[src/rtl/reg_wr_pkg.sv]
// Shared types for the register-file write-port arbiter.
// Slot record and slot state used by reg_wr_arbiter and its interface.
package reg_wr_pkg;

  localparam int DW       = 8;
  localparam int AW       = 2;
  localparam int NREQ_MAX = 4;

  typedef struct packed {
    logic [AW-1:0] addr;
    logic [DW-1:0] data;
  } wr_req_t;

  typedef enum logic {
    SLOT_EMPTY,
    SLOT_FULL
  } slot_state_t;

endpackage

[src/rtl/reg_wr_arbiter_if.sv]
// Writeback request bus, register-file write port and bypass taps.
// master = requester/read side, slave = arbiter.
interface reg_wr_arbiter_if #(
  parameter int NREQ = 3
) ();
  import reg_wr_pkg::*;

  logic [NREQ-1:0]    req_valid;
  logic [NREQ*AW-1:0] req_addr;
  logic [NREQ*DW-1:0] req_data;
  logic [NREQ-1:0]    req_ready;
  logic               port_stall;
  logic               wr_en;
  logic [AW-1:0]      wr_addr;
  logic [DW-1:0]      wr_data;
  logic [1:0]         wr_src;
  logic [NREQ-1:0]    pend;
  logic [AW-1:0]      rd_addr_a;
  logic [AW-1:0]      rd_addr_b;
  logic               byp_hit_a;
  logic               byp_hit_b;
  logic [DW-1:0]      byp_data_a;
  logic [DW-1:0]      byp_data_b;

  modport master (
    output req_valid, req_addr, req_data, port_stall,
    output rd_addr_a, rd_addr_b,
    input  req_ready, wr_en, wr_addr, wr_data, wr_src, pend,
    input  byp_hit_a, byp_hit_b, byp_data_a, byp_data_b
  );

  modport slave (
    input  req_valid, req_addr, req_data, port_stall,
    input  rd_addr_a, rd_addr_b,
    output req_ready, wr_en, wr_addr, wr_data, wr_src, pend,
    output byp_hit_a, byp_hit_b, byp_data_a, byp_data_b
  );

endinterface

[src/rtl/rr_arbiter.sv]
// Combinational round-robin picker: first request at or after i_ptr wins.
// The pointer register itself is owned by the caller.
module rr_arbiter #(
  parameter int N = 3
) (
  input  logic [N-1:0] i_req,
  input  logic [1:0]   i_ptr,
  input  logic         i_stall,
  output logic [N-1:0] o_grant,
  output logic [1:0]   o_next_ptr
);

  always_comb begin
    int best;
    int win;
    int d;
    best       = N;
    win        = 0;
    d          = 0;
    o_grant    = '0;
    o_next_ptr = i_ptr;
    // Rotated distance from the pointer; smallest distance wins.
    for (int j = 0; j < N; j++) begin
      d = (j - int'(i_ptr) + 2 * N) % N;
      if (!i_stall && i_req[j] && d < best) begin
        best = d;
        win  = j;
      end
    end
    for (int j = 0; j < N; j++) begin
      if (best < N && j == win) begin
        o_grant[j] = 1'b1;
        o_next_ptr = 2'((j + 1) % N);
      end
    end
  end

endmodule

[src/rtl/reg_wr_arbiter.sv]
// Round-robin arbiter for the register-file write port, 1-entry slot per source.
// Define REG_WR_BYPASS_EN to enable read bypass from pending/in-flight writes.
module reg_wr_arbiter
  import reg_wr_pkg::*;
#(
  parameter int NREQ = 3
) (
  input  logic             clk,
  input  logic             reset,
  reg_wr_arbiter_if.slave  bus
);

  slot_state_t     r_st   [NREQ];
  wr_req_t         r_slot [NREQ];
  logic [1:0]      r_ptr;
  logic            r_wr_en;
  logic [AW-1:0]   r_wr_addr;
  logic [DW-1:0]   r_wr_data;
  logic [1:0]      r_wr_src;

  wr_req_t         w_in   [NREQ];
  logic [NREQ-1:0] w_full;
  logic [NREQ-1:0] w_grant;
  logic [NREQ-1:0] w_ready;
  logic [NREQ-1:0] w_acc;
  logic [1:0]      w_next_ptr;
  wr_req_t         w_win;
  logic [1:0]      w_win_idx;

  always_comb begin
    for (int i = 0; i < NREQ; i++) begin
      w_full[i]    = (r_st[i] == SLOT_FULL);
      w_in[i].addr = bus.req_addr[i*AW +: AW];
      w_in[i].data = bus.req_data[i*DW +: DW];
    end
  end

  rr_arbiter #(.N(NREQ)) u_rr (
    .i_req      (w_full),
    .i_ptr      (r_ptr),
    .i_stall    (bus.port_stall),
    .o_grant    (w_grant),
    .o_next_ptr (w_next_ptr)
  );

  // Keep at most one FULL slot per address so same-address writes stay ordered.
  always_comb begin
    logic [NREQ-1:0] haz;
    logic [NREQ-1:0] acc;
    logic [NREQ-1:0] rdy;
    haz = '0;
    acc = '0;
    rdy = '0;
    for (int i = 0; i < NREQ; i++) begin
      for (int j = 0; j < NREQ; j++) begin
        if (j != i && w_full[j] && !w_grant[j] &&
            r_slot[j].addr == w_in[i].addr)
          haz[i] = 1'b1;
        if (j < i && acc[j] && w_in[j].addr == w_in[i].addr)
          haz[i] = 1'b1;
      end
      rdy[i] = (!w_full[i] || w_grant[i]) && !haz[i];
      acc[i] = bus.req_valid[i] && rdy[i];
    end
    w_ready = rdy;
    w_acc   = acc;
  end

  always_comb begin
    w_win     = '0;
    w_win_idx = '0;
    for (int i = 0; i < NREQ; i++) begin
      if (w_grant[i]) begin
        w_win     = r_slot[i];
        w_win_idx = 2'(i);
      end
    end
  end

  always_ff @(posedge clk or posedge reset) begin
    if (reset) begin
      for (int i = 0; i < NREQ; i++) begin
        r_st[i]   <= SLOT_EMPTY;
        r_slot[i] <= '0;
      end
      r_ptr     <= '0;
      r_wr_en   <= 1'b0;
      r_wr_addr <= '0;
      r_wr_data <= '0;
      r_wr_src  <= '0;
    end else begin
      for (int i = 0; i < NREQ; i++) begin
        if (w_acc[i]) begin
          r_st[i]   <= SLOT_FULL;
          r_slot[i] <= w_in[i];
        end else if (w_grant[i]) begin
          r_st[i] <= SLOT_EMPTY;
        end
      end
      if (|w_grant) begin
        r_ptr     <= w_next_ptr;
        r_wr_en   <= 1'b1;
        r_wr_addr <= w_win.addr;
        r_wr_data <= w_win.data;
        r_wr_src  <= w_win_idx;
      end else begin
        r_wr_en <= 1'b0;
      end
    end
  end

  assign bus.req_ready = w_ready;
  assign bus.pend      = w_full;
  assign bus.wr_en     = r_wr_en;
  assign bus.wr_addr   = r_wr_addr;
  assign bus.wr_data   = r_wr_data;
  assign bus.wr_src    = r_wr_src;

`ifdef REG_WR_BYPASS_EN
  logic          w_hit_a;
  logic          w_hit_b;
  logic [DW-1:0] w_bd_a;
  logic [DW-1:0] w_bd_b;

  // In-flight first, then FULL slots override: slots are always newer.
  always_comb begin
    w_hit_a = 1'b0;
    w_hit_b = 1'b0;
    w_bd_a  = '0;
    w_bd_b  = '0;
    if (r_wr_en && r_wr_addr == bus.rd_addr_a) begin
      w_hit_a = 1'b1;
      w_bd_a  = r_wr_data;
    end
    if (r_wr_en && r_wr_addr == bus.rd_addr_b) begin
      w_hit_b = 1'b1;
      w_bd_b  = r_wr_data;
    end
    for (int i = 0; i < NREQ; i++) begin
      if (w_full[i] && r_slot[i].addr == bus.rd_addr_a) begin
        w_hit_a = 1'b1;
        w_bd_a  = r_slot[i].data;
      end
      if (w_full[i] && r_slot[i].addr == bus.rd_addr_b) begin
        w_hit_b = 1'b1;
        w_bd_b  = r_slot[i].data;
      end
    end
  end

  assign bus.byp_hit_a  = w_hit_a;
  assign bus.byp_hit_b  = w_hit_b;
  assign bus.byp_data_a = w_bd_a;
  assign bus.byp_data_b = w_bd_b;
`else
  logic w_unused_rd;
  assign w_unused_rd    = ^{bus.rd_addr_a, bus.rd_addr_b};
  assign bus.byp_hit_a  = 1'b0;
  assign bus.byp_hit_b  = 1'b0;
  assign bus.byp_data_a = '0;
  assign bus.byp_data_b = '0;
`endif

endmodule
[src/flat_wrapper.sv]
// flat-port wrapper written by rule: the top's interface ports become plain ports
module reg_wr_arbiter_flat import reg_wr_pkg::*;
#(
  parameter int NREQ = 3
)
  (clk, reset, bus_req_valid, bus_req_addr, bus_req_data, bus_port_stall, bus_rd_addr_a, bus_rd_addr_b, bus_req_ready, bus_wr_en, bus_wr_addr, bus_wr_data, bus_wr_src, bus_pend, bus_byp_hit_a, bus_byp_hit_b, bus_byp_data_a, bus_byp_data_b);
  reg_wr_arbiter_if #(.NREQ(NREQ)) bus_i ();
  input  logic clk;
  input  logic reset;
  input wire logic [$bits(bus_i.req_valid)-1:0] bus_req_valid;
  input wire logic [$bits(bus_i.req_addr)-1:0] bus_req_addr;
  input wire logic [$bits(bus_i.req_data)-1:0] bus_req_data;
  input wire logic [$bits(bus_i.port_stall)-1:0] bus_port_stall;
  input wire logic [$bits(bus_i.rd_addr_a)-1:0] bus_rd_addr_a;
  input wire logic [$bits(bus_i.rd_addr_b)-1:0] bus_rd_addr_b;
  output wire logic [$bits(bus_i.req_ready)-1:0] bus_req_ready;
  output wire logic [$bits(bus_i.wr_en)-1:0] bus_wr_en;
  output wire logic [$bits(bus_i.wr_addr)-1:0] bus_wr_addr;
  output wire logic [$bits(bus_i.wr_data)-1:0] bus_wr_data;
  output wire logic [$bits(bus_i.wr_src)-1:0] bus_wr_src;
  output wire logic [$bits(bus_i.pend)-1:0] bus_pend;
  output wire logic [$bits(bus_i.byp_hit_a)-1:0] bus_byp_hit_a;
  output wire logic [$bits(bus_i.byp_hit_b)-1:0] bus_byp_hit_b;
  output wire logic [$bits(bus_i.byp_data_a)-1:0] bus_byp_data_a;
  output wire logic [$bits(bus_i.byp_data_b)-1:0] bus_byp_data_b;
  assign bus_i.req_valid = bus_req_valid;
  assign bus_i.req_addr = bus_req_addr;
  assign bus_i.req_data = bus_req_data;
  assign bus_i.port_stall = bus_port_stall;
  assign bus_i.rd_addr_a = bus_rd_addr_a;
  assign bus_i.rd_addr_b = bus_rd_addr_b;
  assign bus_req_ready = bus_i.req_ready;
  assign bus_wr_en = bus_i.wr_en;
  assign bus_wr_addr = bus_i.wr_addr;
  assign bus_wr_data = bus_i.wr_data;
  assign bus_wr_src = bus_i.wr_src;
  assign bus_pend = bus_i.pend;
  assign bus_byp_hit_a = bus_i.byp_hit_a;
  assign bus_byp_hit_b = bus_i.byp_hit_b;
  assign bus_byp_data_a = bus_i.byp_data_a;
  assign bus_byp_data_b = bus_i.byp_data_b;
  reg_wr_arbiter #(.NREQ(NREQ)) u_core (.clk(clk), .reset(reset), .bus(bus_i));
endmodule
[config.mk]
export PLATFORM = ihp-sg13g2
export DESIGN_NAME = reg_wr_arbiter_flat
export DESIGN_NICKNAME = d
export VERILOG_FILES = /design/src/rtl/reg_wr_pkg.sv /design/src/rtl/reg_wr_arbiter_if.sv /design/src/rtl/rr_arbiter.sv /design/src/rtl/reg_wr_arbiter.sv /design/src/flat_wrapper.sv
export SDC_FILE = /design/constraint.sdc
export NUM_CORES = 1
export LEC_CHECK = 0
export ABC_AREA = 1
export BUFFER_PORTS_ARGS = -buffer_cell sg13g2_buf_2
export CORE_AREA = 35 35 127 130
export DETAILED_ROUTE_END_ITERATION = 8
export DIE_AREA = 0 0 162 165
export PLACE_DENSITY = 0.8
export SYNTH_ARGS = -nofsm -noshare
export SYNTH_HDL_FRONTEND = slang
export SYNTH_SLANG_ARGS = --single-unit
[constraint.sdc]
create_clock -name clk -period 2 [get_ports clk]
set_clock_uncertainty 0.1 [all_clocks]
set_input_delay 0.1 -clock clk [delete_from_list [all_inputs] [get_ports clk]]
set_output_delay 0.1 -clock clk [all_outputs]
set_load 0.05 [all_outputs]
; Word level (Yosys, flattened, before mapping)
; Index checks and enable logic that the tools add are counted.
[word_totals]
regBits = 48
latch_bits = 0
ram_bits = 0
mem_bits_ro = 0
inputBits = 40
out_inout_bits = 37
elab_cells = 117
memories = 0
[op_classes]
n_addsub = 6
mul = 0
n_div = 3
magnitude_cmp = 4
eq_ne = 11
shift = 0
muxes = 32
bitwise_logic = 0
reduce_logical = 47
[op_table]
columns = op, n
row1 = $mux W32, 4
row2 = $mod A32 B3 Y32 const B, 3
row3 = $lt A32 B3 Y1 const B, 2
row4 = $lt A32 B32 Y1, 2
row5 = $add A32 B4 Y32 const B, 1
row6 = $eq A2 B32 Y1 const A, 1
row7 = $eq A3 B32 Y1 const A, 1
row8 = $logic_not A32 Y1, 1
row9 = $mux W10, 3
row10 = $logic_and A1 B1 Y1, 27
row11 = $mux W1, 21
row12 = $eq A2 B2 Y1, 9
row13 = $add A3 B4 Y5 const B, 2
row14 = $logic_not A1 Y1, 10
row15 = $mux W2, 4
row16 = $reduce_bool A2 Y1, 3
row17 = $sub A1 B2 Y3 const A, 2
row18 = $logic_or A1 B1 Y1, 3
row19 = $reduce_bool A3 Y1, 1
row20 = $reduce_or A3 Y1, 1
row21 = $sub A2 B2 Y3 const A, 1
row22 = $reduce_and A2 Y1, 1

; Longest topological paths before layout
; Gate-level depths: netlist of run 1.
[logic_depth]
depth_word = 35
depth_mapped = 16
ltp_nobuf = 15

; Modules after synthesis
; From an unflattened synthesis of run 1, not the netlist that was laid out.
[unflattened]
cells_unflattened = 255
hier_area_um2 = 4406.8
[modules_own_cells]
columns = module, instances, cells_per_inst, area_each_um2, seq_area_each_um2
row1 = reg_wr_arbiter, 1, 231, 4205.4, 2351.5
row2 = rr_arbiter, 1, 24, 201.4, 0.0

; Worst setup path before layout of run 1
; No wires, ideal clock.
[synth_path]
kind = register to register
startpoint = reg u_core.r_st, in the netlist u_core.bus.pend[1]
endpoint = reg u_core.r_slot[18] (netlist name)
setup_time_ps = 118
arrival_ps = 1498
required_ps = 1782
path_slack_ps = 284
stages_incl_launch_ff = 12
n_path_buf = 2
period_less_slack_ps = 1716
path_cell_list = dfrbpq_1 > nand2_1 > a221oi_1 > buf_4 > inv_4 > nand2_2 > nand2_2 > a21oi_2 > and2_2 > nand2_2 > buf_8 > mux2_1
[synth_via]
elab_chain_cells = 23
word_cells_on_any_way = 43
cone_classes = order compare: 2 / eq/ne: 2 / mux: 12 / reduce/logical: 27
[synth_lines]
columns = element, line
row1 = from (decl), reg_wr_arbiter.sv:13  ; slot_state_t r_st [NREQ];
row2 = "from (signal, indexed assignment)", reg_wr_arbiter.sv:83  ; r_st[i] <= SLOT_EMPTY;
row3 = "from (signal, indexed assignment)", reg_wr_arbiter.sv:94  ; r_st[i] <= SLOT_FULL;
row4 = "from (signal, indexed assignment)", reg_wr_arbiter.sv:97  ; r_st[i] <= SLOT_EMPTY;
row5 = $logic_and A1 B1 Y1 (2 in series), rr_arbiter.sv:25  ; if (!i_stall && i_req[j] && d < best) begin
row6 = $mux W32, rr_arbiter.sv:25
row7 = $lt A32 B32 Y1, rr_arbiter.sv:25
row8 = $logic_and A1 B1 Y1, rr_arbiter.sv:25
row9 = $mux W32, rr_arbiter.sv:25
row10 = $lt A32 B3 Y1 or $eq A2 B32 Y1 (tied branches), rr_arbiter.sv:31  ; if (best < N && j == win) begin
row11 = $logic_and A1 B1 Y1, rr_arbiter.sv:31
row12 = $mux W1, rr_arbiter.sv:31
row13 = [7 not listed], -
row14 = $logic_and A1 B1 Y1, reg_wr_arbiter.sv:63  ; acc[i] = bus.req_valid[i] && rdy[i];
row15 = $logic_and A1 B1 Y1, reg_wr_arbiter.sv:59  ; if (j < i && acc[j] && w_in[j].addr == w_in[i].addr)
row16 = $mux W1, reg_wr_arbiter.sv:59
row17 = $mux W1, reg_wr_arbiter.sv:56  ; if (j != i && w_full[j] && !w_grant[j] &&
row18 = $logic_not A1 Y1, reg_wr_arbiter.sv:62  ; rdy[i] = (!w_full[i] || w_grant[i]) && !haz[i];
row19 = $logic_and A1 B1 Y1 *, reg_wr_arbiter.sv:62
row20 = via bus_req_ready[1], flat_wrapper.sv:16  ; output wire logic [$bits(bus_i.req_ready)-1:0] bus_req_ready;
row21 = $logic_and A1 B1 Y1 *, reg_wr_arbiter.sv:63
row22 = "to (signal, indexed assignment)", reg_wr_arbiter.sv:95  ; r_slot[i] <= w_in[i];
row23 = to (decl), reg_wr_arbiter.sv:14  ; wr_req_t r_slot [NREQ];
; The timed path passes the listed nets; every way through them passes the cells marked *.
; A chain may end at the register's enable or synchronous reset.

; Final worst setup path of run 1
[layout_path]
startpoint = reg u_core.r_st, in the netlist u_core.bus.pend[1]
endpoint = out bus_req_ready[2]
[layout_via]
elab_chain_cells = 27
word_cells_on_any_way = 54
cone_classes = order compare: 2 / eq/ne: 2 / mux: 16 / reduce/logical: 34
[layout_lines]
columns = element, line
row1 = $logic_and A1 B1 Y1 (2 in series), rr_arbiter.sv:25
row2 = $mux W32, rr_arbiter.sv:25
row3 = $lt A32 B32 Y1, rr_arbiter.sv:25
row4 = $logic_and A1 B1 Y1, rr_arbiter.sv:25
row5 = $mux W32, rr_arbiter.sv:25
row6 = $lt A32 B3 Y1 or $eq A2 B32 Y1 (tied branches), rr_arbiter.sv:31
row7 = $logic_and A1 B1 Y1, rr_arbiter.sv:31
row8 = $mux W1, rr_arbiter.sv:31
row9 = [10 not listed], -
row10 = $mux W1, reg_wr_arbiter.sv:56
row11 = $logic_not A1 Y1, reg_wr_arbiter.sv:62
row12 = $logic_and A1 B1 Y1, reg_wr_arbiter.sv:62
row13 = $logic_and A1 B1 Y1, reg_wr_arbiter.sv:63
row14 = $logic_and A1 B1 Y1, reg_wr_arbiter.sv:59
row15 = $mux W1, reg_wr_arbiter.sv:59
row16 = $logic_not A1 Y1, reg_wr_arbiter.sv:62
row17 = $logic_and A1 B1 Y1 *, reg_wr_arbiter.sv:62
row18 = to (decl), flat_wrapper.sv:16
; Every way passes the cells marked *; elsewhere a longest branch is shown, timed or not.

==> flow_metrics.env, run 1 <==
export IMPL_setup_tns_ps=0
export IMPL_leakagePower_nw=210
export IMPL_dpl_hpwl_um=8200
export IMPL_grt_ovfl_total=0
export IMPL_place_ws_ps=229
export IMPL_cpPeakStageDelay_ps=240
export IMPL_synth_cell_types=29
export IMPL_root_buffer="buf_4"
export IMPL_drt_iter0_drc=77
export IMPL_grt_pass1_wl_um=14900
export IMPL_nWellTaps=0
export IMPL_dieArea_um2=26700
export IMPL_cts_sinks=47
export IMPL_tightest_slew_ps=248
export IMPL_antenna_found_initial=0
export IMPL_fmax_ghz=0.543
export IMPL_drv_fanout=0
export IMPL_wl_metal2_um=5710
export IMPL_crit_buf_inv=4
export IMPL_max_slew_margin_pct=90.1
export IMPL_io_buffers=54
export IMPL_vias=1984
export IMPL_diodes=0
export IMPL_die_h_um=165
export IMPL_timing_hold_ws_ps=15.0
export IMPL_crit_arrival_ps=1640
export IMPL_rows=24
export IMPL_setup_viol=0
export IMPL_ant_nets=0
export IMPL_slew_violations=0
export IMPL_yosys_warnings=1
export IMPL_status="finished, final reports clean"
export IMPL_io_pins=77
export IMPL_first_pass_iters=4
export IMPL_hold_violations=0
export IMPL_worst_setup_path_start_kind="register"
export IMPL_synthCells=249
export IMPL_peakVddDrop_uv=7960
export IMPL_critPathKind="reg -> out"
export IMPL_post_drt_via_cell_ratio=5.54
export IMPL_seq_area_um2=2300
export IMPL_grt_max_degree=9
export IMPL_hold_path_class="in -> reg"
export IMPL_wl_metal4_um=178
export IMPL_clockBufferDepth=2
export IMPL_drc_errors=0
export IMPL_fin_crit_sh_pct=92.1
export IMPL_syn2layout_area_growth_pct=27.4
export IMPL_avgSynthCellArea_um2=17.5
export IMPL_crit_family="buffers and inverters"
export IMPL_p_per_area_nw_per_um2=740
export IMPL_wl_metal3_um=4270
export IMPL_worstPathMaxFanout=6
export IMPL_grtUsageTotal_pct=5.12
export IMPL_clkTransAtPathRegs_ps=50
export IMPL_finalPower_mw=4.11
export IMPL_worstPathCellList="nand2_1 > a221oi_1 > buf_1 > inv_4 > nand2_2 > nor2_1 > a21oi_2 > nand2_1 > a21oi_2 > buf_2 > and2_1 > buf_2"
export IMPL_place_area_um2=4930
export IMPL_drive_above_1_share_pct=26.0
export IMPL_cts_tree="done"
export IMPL_start_util_pct=52.5
export IMPL_maxCapViolCount=0
export IMPL_clk_latency_ps=230
export IMPL_synth_seq_cells=47
export IMPL_num_fill_cells=407
export IMPL_h_tree_depth=3
export IMPL_place_gp_congestion=0.514
export IMPL_final_nets=399
export IMPL_avgRoutedWirePerCell_um=28.4
export IMPL_syn_area_um2=4360
export IMPL_multi_input_area_um2=1700
export IMPL_critPathSlowestCell="dfrbpq_1"
export IMPL_rsz0062_at_grt="no"
export IMPL_grt_pass1_vias=2098
export IMPL_setup_ws_ps=157
export IMPL_design_area_um2=5560
export IMPL_required_ps=1800
export IMPL_period_minus_slack_ps=1840
export IMPL_synth_seq_area_share_pct=52.8
export IMPL_numCtsBuffers=9
export IMPL_core_area_um2=8320
export IMPL_die_w_um=162
export IMPL_worstSetupEndpointType="output port"
export IMPL_routed_wl_um=10200
-- area by class of cell --
| class | instances | area share [%] |
|---|---|---|
| Clock buffer | 9 | 2.35 |
| Clock inverter | 1 | 0.0979 |
| Inverter | 15 | 1.80 |
| Multi-Input combinational cell | 157 | 30.6 |
| Sequential cell | 47 | 41.4 |
| Tie cell | 18 | 2.35 |
| Timing Repair Buffer | 111 | 21.3 |
-- worst min-delay path, cell delays in order --
cell     delay (ps)
buf_2            60
nand2_2          80
nand2_1          60
-- report_power, final --
part           internal (mW)  switching, mW
clock network          0.167          0.192
registers               1.92          0.207
logic                  0.654          0.976
total                   2.74           1.37
-- cell families (layout without fill, tap and decap cells) --
group                  count (synthesis)  count (layout)  share of synthesized area (%)
AND/OR/NAND/NOR                       98              98                           19.4
AO/OA/AOI/OAI                         23              23                           6.10
buffers and inverters                 44             136                           8.11
flip-flops                            47              47                           52.8
multiplexers                          18              18                           7.49
other                                  1              18                          0.166
XOR/XNOR                              18              18                           5.99
-- flip-flops by register name (all words and copies together), names as in the netlist --
name / flops
u_core.bus.wr_addr: 2
u_core.r_slot: 30
u_core.bus.wr_src: 2
u_core.bus.pend: 3
u_core.bus.wr_en: 1
u_core.bus.wr_data: 8
u_core.r_ptr: 1
-- layer usage --
metal / part of all wire (%) / global-route usage [%] / vias to the layer above
Metal1: - / - / 1052
Metal2: 56 / 13.4 / 893
Metal3: 42 / 7.75 / 36
Metal4: 1.7 / 0 / 3
Metal5: 0.22 / 0 / -
-- synth_stat cells (all sizes together) --
| library cell | n | area [um2] |
|---|---|---|
| dfrbpq | 47 | 2300 |
| a21oi | 7 | 85.3 |
| nor2b | 2 | 18.1 |
| mux2 | 18 | 327 |
| a22oi | 10 | 108 |
| xor2 | 11 | 160 |
| nor3 | 1 | 9.07 |
| nor2 | 12 | 90.7 |
| buf | 29 | 254 |
| nand2b | 2 | 18.1 |
| a21o | 2 | 25.4 |
| nand2 | 57 | 464 |
| inv | 15 | 99.8 |
| nand4 | 14 | 152 |
| nand3 | 8 | 72.6 |
| a221oi | 2 | 29.0 |
| xnor2 | 7 | 102 |
| tielo | 1 | 7.26 |
| and2 | 2 | 20.0 |
| o21ai | 2 | 18.1 |
-- cell usage in the layout (no fill, tap or decap) --
cell type      instances
buf_2                 57
dfrbpq_1              47
nand2_1               43
dlygate4sd3_1         27
buf_1                 25
mux2_1                18
tielo                 18
nand2_2               14
nand4_1               14
inv_1                 12
nor2_1                11
xor2_1                11
a22oi_1               10
buf_4                  9
nand3_1                8
xnor2_1                7
a21oi_2                4
inv_4                  3
a21oi_1                3
a221oi_1               2
o21ai_1                2
a21o_1                 2
nand2b_1               2
buf_8                  2
inv_2                  1
nor2_2                 1
nor3_1                 1
nor2b_1                1
nor2b_2                1
and2_2                 1
and2_1                 1
-- worst paths after layout --
kind | startpoint | depth (start not counted) | to | slack (ps)
worst max-delay path | u_core.bus.pend[1]$_DFFE_PP0P_ | 12 | bus_req_ready[2] | 160
worst min-delay path | bus_req_valid[1] | 3 | u_core.bus.pend[1]$_DFFE_PP0P_ | 20
worst max register to register | u_core.bus.pend[0]$_DFFE_PP0P_ | 15 | u_core.r_slot[0]$_DFFE_PP0P_ | 210
worst min register to register | u_core.r_slot[7]$_DFFE_PP0P_ | 2 | u_core.r_slot[7]$_DFFE_PP0P_ | 190
max in group asynchronous | reset | 4 | u_core.bus.wr_addr[0]$_DFFE_PP0P_ | 1180
min in group asynchronous | reset | 2 | u_core.r_slot[13]$_DFFE_PP0P_ | 100
-- through the flow --
stage	cells	utilization [%]
6_report	358	66.8
5_1_grt	358	66.8
4_1_cts	352	66.2
3_5_place_dp	315	59.3
3_3_place_gp	315	59.3
2_1_floorplan	266	-
-- repair_timing --
action                                 CTS  global route
gates resized for setup                  0             3
setup endpoints to repair                0             1
setup buffers                            0             6
hold buffers                            27             0
endpoints found under the hold margin   26             0
No activity file was read; power rests on OpenSTA's default activity.
==> inputs of run 2 (changes only) <==
--- a/config.mk
+++ b/config.mk
@@ -7,10 +7,11 @@
 export LEC_CHECK = 0
 export ABC_AREA = 1
 export BUFFER_PORTS_ARGS = -buffer_cell sg13g2_buf_2
-export CORE_AREA = 35 35 127 130
+export CORE_AREA = 18 18 110 113
 export DETAILED_ROUTE_END_ITERATION = 8
-export DIE_AREA = 0 0 162 165
-export PLACE_DENSITY = 0.8
+export DIE_AREA = 0 0 128 131
+export GPL_TIMING_DRIVEN = 1
+export PLACE_DENSITY = 0.81
 export SYNTH_ARGS = -nofsm -noshare
 export SYNTH_HDL_FRONTEND = slang
 export SYNTH_SLANG_ARGS = --single-unit
==> flow_metrics.env, run 2 (same netlist as run 1, synthesis figures left out) <==
export IMPL_numCtsBuffers=9
export IMPL_final_cell_mix="59 x buf_2, 44 x dfrbpq_1, 42 x nand2_1, 30 x buf_1, 29 x dlygate4sd3_1"
export IMPL_critPathKind="reg -> out"
export IMPL_io_pins=77
export IMPL_grt_pass1_vias=2117
export IMPL_setup_viol=0
export IMPL_status="finished, final reports clean"
export IMPL_start_util_pct=52.5
export IMPL_slew_violations=0
export IMPL_finalPower_mw=4.15
export IMPL_min_path_cells=2
export IMPL_grtUsageTotal_pct=7.78
export IMPL_grt_ovfl_total=0
export IMPL_ant_nets=0
export IMPL_core_area_um2=8320
export IMPL_vias=2050
export IMPL_tightest_slew_ps=240
export IMPL_r2r_end="u_core.r_slot[5]$_DFFE_PP0P_"
export IMPL_p_per_area_nw_per_um2=737
export IMPL_first_pass_iters=4
export IMPL_period_minus_slack_ps=1870
export IMPL_nWellTaps=0
export IMPL_top_register="u_core.r_slot"
export IMPL_drv_fanout=0
export IMPL_crit_arrival_ps=1670
export IMPL_cts_tree="done"
export IMPL_die_h_um=131
export IMPL_drt_iter0_drc=106
export IMPL_syn2layout_area_growth_pct=28.9
export IMPL_diodes=0
export IMPL_drive_above_1_share_pct=27.0
export IMPL_grt_pass1_wl_um=14200
export IMPL_root_buffer="buf_4"
export IMPL_cts_sinks=47
export IMPL_rr_worst_depth=19
export IMPL_place_gp_congestion=0.497
export IMPL_wl_metal2_um=5240
export IMPL_min_to="u_core.r_slot[18]$_DFFE_PP0P_"
export IMPL_leakagePower_nw=212
export IMPL_peakVddDrop_uv=5690
export IMPL_num_fill_cells=379
export IMPL_clk_latency_ps=230
export IMPL_io_buffers=54
export IMPL_wl_metal3_um=3630
export IMPL_worstPathMaxFanout=8
export IMPL_r2r_setup_slack_ps=160
export IMPL_final_common_cell="buf_2"
export IMPL_maxCapViolCount=0
export IMPL_hold_path_class="in -> reg"
export IMPL_routed_wl_um=9230
export IMPL_die_w_um=128
export IMPL_dpl_hpwl_um=6850
export IMPL_hold_violations=0
export IMPL_worst_setup_path_start_kind="register"
export IMPL_rows=24
export IMPL_wl_metal4_um=355
export IMPL_max_slew_margin_pct=90.4
export IMPL_antenna_found_initial=0
export IMPL_worstHoldStart="bus_req_addr[2]"
export IMPL_r2r_start="u_core.bus.pend[0]$_DFFE_PP0P_"
export IMPL_required_ps=1800
export IMPL_dieArea_um2=16800
export IMPL_h_tree_depth=3
export IMPL_grt_max_degree=9
export IMPL_avgRoutedWirePerCell_um=25.2
export IMPL_post_drt_via_cell_ratio=5.60
export IMPL_worstSetupEndpointType="output port"
export IMPL_largest_reg_flops=30
export IMPL_clockBufferDepth=2
export IMPL_drc_errors=0
export IMPL_clkTransAtPathRegs_ps=50
export IMPL_fin_crit_sh_pct=93.3
export IMPL_setup_tns_ps=0
export IMPL_fmax_ghz=0.536
export IMPL_final_nets=407
-- run 2: critical path, cell delays in order (launching register included) --
cell      delay (ps)
dfrbpq_2         190
inv_2             30
nor2_2            70
nand2_1           60
nand2_1           40
nand2_1           80
nand3_1          100
nand2_2           70
nand2_2           60
inv_1             60
a21oi_2           70
nand4_1          180
buf_1            110
buf_2            110
and2_1            90
buf_4            100
-- run 2: what timing repair did --
item,in CTS,in global routing
endpoints found under the setup margin,1,11
endpoints found under the hold margin,28,0
gates resized for setup,1,9
pin swaps,2,4
setup buffers,6,9
hold buffers,29,0
-- run 2: how the worst max path moves through the flow --
stage	from	end	slack, ps	depth (start not counted)
after floorplan	u_core.bus.pend[1]$_DFFE_PP0P_	u_core.r_slot[18]$_DFFE_PP0P_	280	11
after global placement	u_core.bus.pend[0]$_DFFE_PP0P_	bus_req_ready[2]	220	11
after detailed placement	u_core.bus.pend[0]$_DFFE_PP0P_	u_core.r_slot[4]$_DFFE_PP0P_	210	12
after CTS	u_core.bus.pend[0]$_DFFE_PP0P_	bus_req_ready[2]	30	15
after global routing	u_core.bus.pend[1]$_DFFE_PP0P_	bus_req_ready[2]	-10	13
final	u_core.bus.pend[0]$_DFFE_PP0P_	bus_req_ready[2]	130	15
-- run 2: final cells by class --
type	count	area [um2]	share of cell area, %
clock buffer	9	131	2.32
tie	18	131	2.32
timing repair buffer	119	1240	22.1
sequential	47	2310	41.0
clock inverter	1	5.44	0.0967
multi-input combinational	157	1710	30.4
inverter	15	99.8	1.77
-- run 2: metrics by stage --
| step | instance area, um2 | worst slack, ps | cells | hold WS, ps | utilization (%) |
|---|---|---|---|---|---|
| CTS | 5540 | 27.7 | 358 | 12.0 | 66.6 |
| global route | 5630 | -14.9 | 366 | 3.32 | 67.6 |
| detailed placement | 4890 | 206 | 313 | 180 | 58.7 |
| finish | 5630 | 134 | 366 | 21.8 | 67.6 |
| global placement | 4890 | 217 | 313 | 176 | 58.7 |
| floorplan | 4490 | 284 | 266 | 109 | - |
-- run 2: layer usage --
metal   up-vias  track usage, %  part of all wire, %
Metal4        0           0.494                  3.8
Metal1     1067               -                    -
Metal3       64            10.7                   39
Metal5        -               0                    0
Metal2      919            21.0                   57
-- run 2: where the power goes --
group | internal [mW] | switching [mW]
combinational | 0.661 | 0.979
sequential | 1.92 | 0.219
clock | 0.167 | 0.196
total | 2.75 | 1.39
